File: src/rtl/pipe_pkg.sv
// Shared definitions for the pipeline stall/flush sequencer.
//   - state_t  : sequencer states (RUN / MEM_WAIT / ERR)
//   - REG_W    : register-number width
//   - ZERO_REG : hard-wired zero register; writes to it never create hazards
package pipe_pkg;

    localparam int REG_W = 5;
    localparam logic [REG_W-1:0] ZERO_REG = '0;

    typedef enum logic [1:0] {
        S_RUN      = 2'd0,
        S_MEM_WAIT = 2'd1,
        S_ERR      = 2'd2
    } state_t;

endpackage

File: src/rtl/hazard_unit.sv
// Load-use hazard detector (purely combinational).
// Ports:
//   i_ex_mem_read : EX-stage instruction is a load
//   i_ex_rd       : EX-stage destination register
//   i_id_rs       : rs of the instruction in ID
//   i_id_rt       : rt of the instruction in ID
//   i_id_uses_rt  : ID instruction reads rt as a source
//   o_lu_hz       : ID must wait one cycle for the load result
module hazard_unit
    import pipe_pkg::*;
(
    input  logic             i_ex_mem_read,
    input  logic [REG_W-1:0] i_ex_rd,
    input  logic [REG_W-1:0] i_id_rs,
    input  logic [REG_W-1:0] i_id_rt,
    input  logic             i_id_uses_rt,
    output logic             o_lu_hz
);

    logic w_rs_match;
    logic w_rt_match;

    assign w_rs_match = (i_ex_rd == i_id_rs);
    // rt only matters when the ID instruction actually sources it (not an I-type dest)
    assign w_rt_match = i_id_uses_rt && (i_ex_rd == i_id_rt);

    assign o_lu_hz = i_ex_mem_read && (i_ex_rd != ZERO_REG) && (w_rs_match || w_rt_match);

endmodule

File: src/rtl/pipe_ctrl.sv
// Central stall/flush sequencer for the 5-stage pipeline.
// Resolves load-use hazards (ID), taken branches (MEM) and multi-cycle data
// memory accesses (req/ack with timeout), and counts stalled cycles.
// Ports:
//   clk, rst                       : clock, async active-low reset
//   id_rs, id_rt, id_uses_rt       : ID-stage source operands
//   ex_MemRead, ex_reg_write_no    : EX-stage load and its destination
//   mem_Branch, mem_zero           : MEM-stage branch and its condition
//   mem_MemRead, mem_MemWrite      : MEM-stage data memory access
//   dmem_ack / dmem_req            : data memory handshake
//   pc_wr, *_wr                    : PC / pipeline register write enables
//   *_flush                        : insert a bubble at the register input
//   err                            : sticky memory-timeout error
//   stall_cnt                      : saturating count of cycles with pc_wr=0
module pipe_ctrl
    import pipe_pkg::*;
#(
    parameter int WAIT_MAX = 16,
    parameter int CNT_W    = 16
) (
    input  logic             clk,
    input  logic             rst,
    input  logic [REG_W-1:0] id_rs,
    input  logic [REG_W-1:0] id_rt,
    input  logic             id_uses_rt,
    input  logic             ex_MemRead,
    input  logic [REG_W-1:0] ex_reg_write_no,
    input  logic             mem_Branch,
    input  logic             mem_zero,
    input  logic             mem_MemRead,
    input  logic             mem_MemWrite,
    input  logic             dmem_ack,
    output logic             dmem_req,
    output logic             pc_wr,
    output logic             if_id_wr,
    output logic             id_ex_wr,
    output logic             ex_mem_wr,
    output logic             mem_wb_wr,
    output logic             if_id_flush,
    output logic             id_ex_flush,
    output logic             ex_mem_flush,
    output logic             err,
    output logic [CNT_W-1:0] stall_cnt
);

    localparam int WAIT_W = $clog2(WAIT_MAX + 1);

    state_t            r_state;
    logic [WAIT_W-1:0] r_wait_cnt;
    logic              r_err;
    logic [CNT_W-1:0]  r_stall_cnt;

    logic w_mem_op;
    logic w_br_tk;
    logic w_lu_hz;
    logic w_req;
    logic w_freeze;

    hazard_unit u_hazard (
        .i_ex_mem_read (ex_MemRead),
        .i_ex_rd       (ex_reg_write_no),
        .i_id_rs       (id_rs),
        .i_id_rt       (id_rt),
        .i_id_uses_rt  (id_uses_rt),
        .o_lu_hz       (w_lu_hz)
    );

    assign w_mem_op = mem_MemRead || mem_MemWrite;
    assign w_br_tk  = mem_Branch && mem_zero;

    // Request is held for the whole wait; ack is only meaningful while requesting.
    assign w_req    = ((r_state == S_RUN) && w_mem_op) || (r_state == S_MEM_WAIT);
    assign w_freeze = (w_req && !dmem_ack) || (r_state == S_ERR);

    assign dmem_req  = w_req;
    assign err       = r_err;
    assign stall_cnt = r_stall_cnt;

    // Enable/flush decode. Memory freeze dominates; a branch that arrives with a
    // memory op therefore takes effect on the cycle the access completes.
    always_comb begin
        // NOTE: every output gets a default first so no path leaves it unassigned (no latch).
        pc_wr        = 1'b0;
        if_id_wr     = 1'b0;
        id_ex_wr     = 1'b0;
        ex_mem_wr    = 1'b0;
        mem_wb_wr    = 1'b0;
        if_id_flush  = 1'b0;
        id_ex_flush  = 1'b0;
        ex_mem_flush = 1'b0;
        if (!w_freeze) begin
            ex_mem_wr = 1'b1;
            mem_wb_wr = 1'b1;
            id_ex_wr  = 1'b1;
            if (w_br_tk) begin
                // Squash the three younger instructions on the wrong path.
                pc_wr        = 1'b1;
                if_id_wr     = 1'b1;
                if_id_flush  = 1'b1;
                id_ex_flush  = 1'b1;
                ex_mem_flush = 1'b1;
            end else if (w_lu_hz) begin
                // Hold PC and IF_ID, send a bubble into EX.
                id_ex_flush = 1'b1;
            end else begin
                pc_wr    = 1'b1;
                if_id_wr = 1'b1;
            end
        end
    end

    // Memory-access sequencer. r_wait_cnt counts MEM_WAIT cycles seen without ack.
    always_ff @(posedge clk or negedge rst) begin
        if (!rst) begin
            // NOTE: sequential state uses non-blocking assignments so all registers update together.
            r_state    <= S_RUN;
            r_wait_cnt <= '0;
            r_err      <= 1'b0;
        end else begin
            case (r_state)
                S_RUN: begin
                    if (w_mem_op && !dmem_ack) begin
                        r_state    <= S_MEM_WAIT;
                        r_wait_cnt <= WAIT_W'(1);
                    end
                end
                S_MEM_WAIT: begin
                    if (dmem_ack) begin
                        r_state    <= S_RUN;
                        r_wait_cnt <= '0;
                    end else if (r_wait_cnt == WAIT_W'(WAIT_MAX)) begin
                        r_state <= S_ERR;
                        r_err   <= 1'b1;
                    end else begin
                        r_wait_cnt <= r_wait_cnt + WAIT_W'(1);
                    end
                end
                S_ERR: begin
                    r_state <= S_ERR;
                    r_err   <= 1'b1;
                end
                default: begin
                    r_state    <= S_RUN;
                    r_wait_cnt <= '0;
                end
            endcase
        end
    end

    // Stall-cycle performance counter, sticks at all-ones.
    always_ff @(posedge clk or negedge rst) begin
        if (!rst) begin
            r_stall_cnt <= '0;
        end else if (!pc_wr && (r_stall_cnt != '1)) begin
            r_stall_cnt <= r_stall_cnt + CNT_W'(1);
        end
    end

endmodule

File: config.mk
export PLATFORM = ihp-sg13g2
export DESIGN_NAME = pipe_ctrl
export DESIGN_NICKNAME = d
export VERILOG_FILES = /design/src/rtl/pipe_pkg.sv /design/src/rtl/hazard_unit.sv /design/src/rtl/pipe_ctrl.sv
export SDC_FILE = /design/constraint.sdc
export NUM_CORES = 1
export LEC_CHECK = 0
export BUFFER_PORTS_ARGS = -buffer_cell sg13g2_buf_1
export CORE_MARGIN = 20
export CORE_UTILIZATION = 45
export DETAILED_ROUTE_END_ITERATION = 10
export MAX_ROUTING_LAYER = Metal4
export PLACE_DENSITY_LB_ADDON = 0.15
export SYNTH_ARGS = -nofsm -noshare
export SYNTH_HDL_FRONTEND = slang
export SYNTH_SLANG_ARGS = --single-unit
File: constraint.sdc
create_clock -name clk -period 2.5 [get_ports clk]
set_input_delay 0.5 -clock clk [delete_from_list [all_inputs] [get_ports clk]]
set_output_delay 0.5 -clock clk [all_outputs]
set_load 0.03 [all_outputs]
File: ihp-sg13g2_excerpts/config.mk
# Excerpt of ihp-sg13g2/config.mk
# A value set with ?= is a default, which the design's own settings replace.
export DONT_USE_CELLS += \
sg13g2_lgcp_1 \
sg13g2_sighold \
sg13g2_slgcp_1 \
sg13g2_dfrbp_2
export CORE_MARGIN ?= 17.5
export PLACE_DENSITY ?= 0.65
export MIN_ROUTING_LAYER    ?= Metal2
export MAX_ROUTING_LAYER    ?= Metal5
File: ihp-sg13g2_excerpts/tech.lef
# Excerpt of ihp-sg13g2/lef/sg13g2_tech.lef
LAYER Metal1
  TYPE ROUTING ;
  DIRECTION HORIZONTAL ;
  PITCH 0.42 ;
  WIDTH 0.16 ;
END Metal1
LAYER Metal2
  TYPE ROUTING ;
  DIRECTION VERTICAL ;
  PITCH 0.48 ;
  WIDTH 0.20 ;
END Metal2
LAYER Metal3
  TYPE ROUTING ;
  DIRECTION HORIZONTAL ;
  PITCH 0.42 ;
  WIDTH 0.20 ;
END Metal3
LAYER Metal4
  TYPE ROUTING ;
  DIRECTION VERTICAL ;
  PITCH 0.48 ;
  WIDTH 0.20 ;
END Metal4
LAYER Metal5
  TYPE ROUTING ;
  DIRECTION HORIZONTAL ;
  PITCH 0.42 ;
  WIDTH 0.20 ;
END Metal5
# Excerpt of ihp-sg13g2/lef/sg13g2_stdcell.lef
SITE CoreSite
  CLASS CORE ;
  SIZE 0.48 BY 3.78 ;
END CoreSite
File: ihp-sg13g2_excerpts/setRC.tcl
# Excerpt of ihp-sg13g2/setRC.tcl
# kohm/um and pF/um, for estimates until the routed wires are extracted.
set_layer_rc -layer Metal2 -resistance 2.53519E-03 -capacitance 1.69121E-04
set_layer_rc -layer Metal3 -resistance 1.54329E-03 -capacitance 1.82832E-04
set_layer_rc -layer Metal4 -resistance 6.31424E-04 -capacitance 1.66454E-04
set_layer_rc -layer Metal5 -resistance 6.84051E-04 -capacitance 8.57431E-05
set_wire_rc -signal -resistance 2.07259E-03 -capacitance 1.73072E-04
set_wire_rc -clock -resistance 2.48603E-03 -capacitance 1.44812E-04
File: ihp-sg13g2_excerpts/cells.lib
/* Parts of the Liberty data used for synthesis and timing (excerpt, values as in the source). It
   holds, for a selection of cell families, the type with the most instances after synthesis. Some
   cells of the worst setup path after synthesis are included. Delay tables are given for some arcs
   of that path, cut to the rows and columns near its slews and loads. Where several tables fit an
   arc's edges, the slowest sets its delay; tables that set no delay on this path are left out. The
   other tables are samples, cut to their first index points. Everything else is left out. */
/* ihp-sg13g2/lib/sg13g2_stdcell_typ_1p20V_25C.lib */
library (sg13g2_stdcell_typ_1p20V_25C) {
  delay_model : table_lookup;
  capacitive_load_unit (1,pf);
  leakage_power_unit : "1pW";
  time_unit : "1ns";
  voltage_unit : "1V";
  nom_temperature : 25;
  nom_voltage : 1.2;
  operating_conditions (sg13g2_stdcell_typ_1p20V_25C) {
    process : 1;
    temperature : 25;
    voltage : 1.2;
  }
  power_lut_template (POWER_7x7ds1) {
    variable_1 : input_transition_time;
    variable_2 : total_output_net_capacitance;
  }
  lu_table_template (TIMING_DELAY_7x7ds1) {
    variable_1 : input_net_transition;
    variable_2 : total_output_net_capacitance;
  }
  power_lut_template (passive_POWER_7x1ds1) {
    variable_1 : input_transition_time;
  }
  cell (sg13g2_buf_1) {
    area : 7.2576;
    pin (X) {
      direction : "output";
      function : "A";
      timing () {
        related_pin : "A";
        timing_sense : positive_unate;
        timing_type : combinational;
        cell_rise (TIMING_DELAY_7x7ds1) {
          index_1 ("0.0966, 0.174");
          index_2 ("0.0234, 0.039, 0.0648");
          values ( \
            "0.149228, 0.192875, 0.26469", \
            "0.170779, 0.214343, 0.286279" \
          );
        }
      }
    }
    pin (A) {
      direction : "input";
      capacitance : 0.00226339;
    }
  }
  cell (sg13g2_dfrbpq_1) {
    area : 48.9888;
    cell_leakage_power : 510.516;
    pin (Q) {
      direction : "output";
      function : "IQ";
    }
    pin (CLK) {
      direction : "input";
      capacitance : 0.00276968;
      internal_power () {
        rise_power (passive_POWER_7x1ds1) {
          index_1 ("0.0186, 0.0966, 0.174");
          values ( \
            "0.0110468, 0.0106605, 0.0106869" \
          );
        }
      }
    }
    pin (D) {
      direction : "input";
      capacitance : 0.00141962;
    }
    pin (RESET_B) {
      direction : "input";
      capacitance : 0.00508666;
    }
    ff (IQ,IQN) {
      clear : "RESET_B'";
      clocked_on : "CLK";
      next_state : "D";
    }
  }
  cell (sg13g2_inv_1) {
    area : 5.4432;
    pin (Y) {
      direction : "output";
      function : "!(A)";
      timing () {
        related_pin : "A";
        timing_sense : negative_unate;
        timing_type : combinational;
        cell_rise (TIMING_DELAY_7x7ds1) {
          index_1 ("0.0186, 0.0966");
          index_2 ("0.0234, 0.039, 0.0648");
          values ( \
            "0.0848969, 0.128137, 0.199515", \
            "0.127379, 0.172342, 0.243951" \
          );
        }
      }
    }
    pin (A) {
      direction : "input";
      capacitance : 0.00286745;
    }
  }
  cell (sg13g2_nand2_1) {
    area : 7.2576;
    cell_leakage_power : 81.2456;
    pin (Y) {
      direction : "output";
      function : "!(A*B)";
    }
    pin (A) {
      direction : "input";
      capacitance : 0.00288593;
    }
    pin (B) {
      direction : "input";
      capacitance : 0.00297812;
    }
  }
  cell (sg13g2_nor2_1) {
    area : 7.2576;
    cell_leakage_power : 82.9235;
    pin (Y) {
      direction : "output";
      function : "!(A+B)";
    }
    pin (A) {
      direction : "input";
      capacitance : 0.00304068;
    }
    pin (B) {
      direction : "input";
      capacitance : 0.00291906;
    }
  }
  cell (sg13g2_nor3_1) {
    area : 9.072;
    pin (Y) {
      direction : "output";
      function : "!(A+B+C)";
      timing () {
        related_pin : "B";
        timing_sense : negative_unate;
        timing_type : combinational;
        cell_rise (TIMING_DELAY_7x7ds1) {
          index_1 ("0.0186, 0.0966");
          index_2 ("0.001, 0.0234");
          values ( \
            "0.0713288, 0.270165", \
            "0.0964829, 0.298894" \
          );
        }
      }
    }
    pin (A) {
      direction : "input";
      capacitance : 0.00301098;
    }
    pin (B) {
      direction : "input";
      capacitance : 0.00302226;
    }
    pin (C) {
      direction : "input";
      capacitance : 0.00289876;
    }
  }
  cell (sg13g2_o21ai_1) {
    area : 9.072;
    cell_leakage_power : 126.64;
    pin (Y) {
      direction : "output";
      function : "!((A1+A2)*B1)";
      timing () {
        related_pin : "A1";
        timing_sense : negative_unate;
        timing_type : combinational;
        cell_fall (TIMING_DELAY_7x7ds1) {
          index_1 ("0.0186, 0.0966, 0.174");
          index_2 ("0.001, 0.0234");
          values ( \
            "0.0463427, 0.141384", \
            "0.0732122, 0.176555", \
            "0.089886, 0.206298" \
          );
        }
      }
      timing () {
        related_pin : "B1";
        timing_sense : negative_unate;
        timing_type : combinational;
        when : "(!A1 * A2)";
        cell_fall (TIMING_DELAY_7x7ds1) {
          index_1 ("0.0966, 0.174");
          index_2 ("0.001, 0.0234");
          values ( \
            "0.0513187, 0.164905", \
            "0.0623565, 0.198658" \
          );
        }
      }
    }
    pin (A1) {
      direction : "input";
      capacitance : 0.00337155;
    }
    pin (A2) {
      direction : "input";
      capacitance : 0.0033406;
    }
    pin (B1) {
      direction : "input";
      capacitance : 0.00320963;
    }
  }
  cell (sg13g2_xnor2_1) {
    area : 14.5152;
    cell_leakage_power : 194.767;
    pin (Y) {
      direction : "output";
      function : "!(A^B)";
      internal_power () {
        related_pin : "B";
        rise_power (POWER_7x7ds1) {
          index_1 ("0.0186, 0.0966");
          index_2 ("0.001, 0.0234");
          values ( \
            "0.00795466, 0.0079216", \
            "0.00761747, 0.00777512" \
          );
        }
      }
    }
    pin (A) {
      direction : "input";
      capacitance : 0.00562179;
    }
    pin (B) {
      direction : "input";
      capacitance : 0.00508831;
    }
  }
}
# --- Cells and area after synthesis, for the excerpt's cell types ---
synth_cells_by_type:
  columns: ["lib_cell", "count", "area_um2"]
  rows:
  - ["dfrbpq_1", 24, 1175.7]
  - ["xnor2_1", 18, 261.3]
  - ["nand2_1", 11, 79.8]
  - ["nor2_1", 10, 72.6]
  - ["o21ai_1", 9, 81.6]
  - ["inv_1", 7, 38.1]
  - ["nor3_1", 6, 54.4]
  - ["buf_1", 4, 29.0]
  - ["types not in the excerpt (17)", 52, 622.3]
  - ["all cells", 141, 2414.9]

# --- Slew, load and delay along the worst setup path after synthesis ---
# Ideal clock, no wire load.
synth_launch:
  path_kind: "input to output"
  input_arrival_ns: 0.5000
synth_arcs:
  columns: ["lib_cell", "arc", "edge_in_out", "input_slew_ns", "output_load_pF", "cell_delay_ns", "t_out_ns"]
  rows:
  - ["nor3_1", "B->Y", "fall->rise", 0.0000, 0.0094, 0.1398, 0.6398]
  - ["o21ai_1", "A1->Y", "rise->fall", 0.1560, 0.0090, 0.1265, 0.7663]
  - ["inv_1", "A->Y", "fall->rise", 0.0854, 0.0404, 0.1700, 0.9363]
  - ["o21ai_1", "B1->Y", "rise->fall", 0.1729, 0.0086, 0.1081, 1.0444]
  - ["inv_1", "A->Y", "fall->rise", 0.0863, 0.0323, 0.1473, 1.1917]
  - ["buf_1", "A->X", "rise->rise", 0.1423, 0.0300, 0.1804, 1.3721]
synth_capture:
  arrival_time_ns: 1.3721
  t_required_ns: 2.0000
  path_slack_ns: 0.6279

==> flow_summary.ini <==
[clock_network]
cts_resized = 0
clkTransAtPathRegs_ns = 0.04
cts_tree = done
clock_path_buffers = 2
cts_made_buffers = 5
cts_max_level = 2
clock_latency_ns = 0.19
cts_setup_buffers = 0
clock_sinks = 24
postCtsHoldBufs = 0
cts-root-buf = buf_4

[timing]
period_minus_slack_ns = 1.90
finalHoldWorstSlack_ns = 0.297
rsz0062_at_grt = false
setup_viol = 0
fmax_mhz = 526
tns_ns = 0
fin_worst_skew_ns = 0.00362
worst_slew_pin_slew_ns = 0.335
maxSlewViolCount = 0
finalHoldViolCount = 0
fin_crit_sh = 0.761
drv_fanout = 0
relSlewSlack = 0.867

[pwr]
max-vdd-ir-drop_v = 0.00285
power_leakage_uw = 0.144
power.share.switching = 0.246
power.density_nw_per_um2 = 348
pwr-share-clk = 0.156
p_int_uw = 739
p_switching_uw = 241
seqPwrFrac = 0.654
p_comb_frac = 0.190

[yosys]
post-synth-top-area-cell = dfrbpq_1
synthesis.nets = 165
postSynthCellCount = 141
ys_ff_latch = 24
syn_area_um2 = 2410
ys_seq_area_frac = 0.487
synth_top_area_frac = 0.487
synth_comb_area_leader = simple AND/OR/NAND/NOR gates
synth_cell_type_count = 25
synth_area_leaders = dfrbpq_1 (49%), xnor2_1 (11%), xor2_1 (6.0%)
yosys.area_share.xor_xnor = 0.168
synth_compound_area_frac = 0.0631
yosys_warnings = 1
avgSynthCellArea_um2 = 17.1
muxShareOfSynthArea = 0.00751
yosys.area_share.simple = 0.233

[finish]
diodes = 0
fillers = 286
nNetsFinal = 220
area_delta_synth_final_pct = 16.7
layout-drive-gt1-share = 0.0309
seq_area_um2 = 1180
multi_input_area_um2 = 1140

[die]
nWellTaps = 0
fp.dieArea_um2 = 12800
rows = 18
io_pins = 50
initial_core_util = 0.486
die_w_um = 113
coreArea_um2 = 4960
die-height_um = 113

[setup_path]
crit_chain = buf_1 -> xor2_1 -> nor4_2 -> a22oi_1 -> o21ai_1 -> inv_1 -> buf_1
timing.critical_path.mode_cell = buf_1
startpoint_type = input port
cp_max_fo = 3
r2r_start = stall_cnt[0]
r2r_cells = 7
critical_path_buf_inv_count = 3
worstPathArrival_ns = 1.40
setup.worst_path.end_class = primary output
timing.rr.end = stall_cnt[12]
cpPeakStageDelay_ns = 0.18
path_delay_family = compound AO/OA/AOI/OAI gates
reg2reg_setup_slack_ns = 1.06
worstPathRequired_ns = 2.00
crit_type = input port to primary output
slowest_stage = o21ai_1

[global_route]
grt_overflow_total = 0
grt_pass1_wl_um = 7470
grt_pass1_vias = 1186
grt_usage = 0.0756
grt_max_degree = 9
antenna_found_initial = 0

[route]
top_layer = Metal4
avgViaCountPerCell = 5.59
drc_errors = 0
route.metal4.wl_um = 31
avgRoutedWirePerCell_um = 24.4
num_vias = 1084
drtIter0Drc = 42
wl_um = 4730
wl_metal2_um = 2290
wl_metal3_um = 2410
postRouteAntennaNets = 0
first_pass_iters = 4

[worst_hold_path]
worstHoldPathType = flop to flop
whs_endpoint = stall_cnt[12]
hold_depth = 1
hold_start = stall_cnt[12]

[place]
io_buffers = 49
place_hpwl_um = 3930
gp_congestion = 0.655

[status]
status = finished clean

[flow_run]
maxCapViolCount = 0
## sequential cells by signal (all words and copies together), names as in the netlist
name / cells
stall_cnt: 16
err: 1
r_wait_cnt: 5
r_state: 2
## cell usage after synthesis
cell,n
a22oi_1,2
mux2_1,1
nand4_1,3
buf_1,4
xnor2_1,18
o21ai_1,9
a21o_1,2
xor2_1,10
nor2_1,10
nand3_1,8
nand2b_1,5
nor4_1,2
nor4_2,1
buf_2,1
nor3_1,6
buf_8,1
or2_1,2
dfrbpq_1,24
and3_1,2
and2_1,5
a221oi_1,1
inv_1,7
a21oi_1,1
and4_1,5
nand2_1,11
## how the worst max path moves through the flow
stage / slack (ns) / endpoint / depth (start not counted) / start
after floorplan: 0.63 / pc_wr / 6 / mem_MemRead
after global placement: 0.60 / stall_cnt[12] / 8 / ex_reg_write_no[0]
after detailed placement: 0.52 / stall_cnt[12] / 8 / ex_reg_write_no[4]
after CTS: 0.60 / if_id_wr / 7 / ex_reg_write_no[1]
after global routing: 0.52 / if_id_wr / 7 / ex_reg_write_no[4]
final: 0.60 / if_id_wr / 7 / ex_reg_write_no[1]
## power by group through the flow
| stage | clock, uW | sequential, uW | combinational [uW] |
|---|---|---|---|
| final | 153 | 641 | 186 |
| after global routing | 170 | 647 | 206 |
| after CTS | 156 | 641 | 189 |
| after detailed placement | 0 | 647 | 188 |
| after global placement | 0 | 644 | 184 |
| after floorplan | 0 | 683 | 82.3 |
## per-stage QoR
stage          setup slack [ns]  total power (uW)   util  std cells  instance area, um^2
2_1_floorplan             0.628               766      -        141                 2410
3_3_place_gp              0.599               828  0.553        189                 2750
3_5_place_dp              0.524               835  0.553        189                 2750
4_1_cts                   0.598               986  0.568        194                 2820
5_1_grt                   0.515              1020  0.568        194                 2820
6_report                  0.598               980  0.568        194                 2820
## logic make-up (layout without fill, tap and decap cells)
family | after synthesis | after routing
xor gates and xnor gates | 28 | 28
muxes | 1 | 1
AOI/OAI and AO/OA | 15 | 15
DFF | 24 | 24
buffers and inverters | 13 | 66
and+or+nand+nor | 60 | 60
## area by class of cell
| cell class | count | share of cell area |
|---|---|---|
| multi-input cells | 104 | 0.404 |
| repair buffers | 54 | 0.139 |
| clock buffers | 5 | 0.0258 |
| inverters | 7 | 0.0135 |
| flip-flops and latches | 24 | 0.417 |
## per-layer routing
layer	vias to the layer above	GRT usage
Metal3	8	0.0942
Metal5	-	-
Metal2	476	0.126
Metal4	0	0
Metal1	600	-
## placed cells by master, fill, tap and decap left out, drive strengths merged
| master | n |
|---|---|
| a22oi | 2 |
| nand4 | 3 |
| nor2 | 10 |
| xnor2 | 18 |
| xor2 | 10 |
| and4 | 5 |
| a221oi | 1 |
| inv | 7 |
| nand2 | 11 |
| or2 | 2 |
| dfrbpq | 24 |
| nand3 | 8 |
| nor4 | 3 |
| and2 | 5 |
| buf | 59 |
| mux2 | 1 |
| a21oi | 1 |
| nand2b | 5 |
| o21ai | 9 |
| a21o | 2 |
| nor3 | 6 |
| and3 | 2 |
Power figures use the tool's default switching activity.
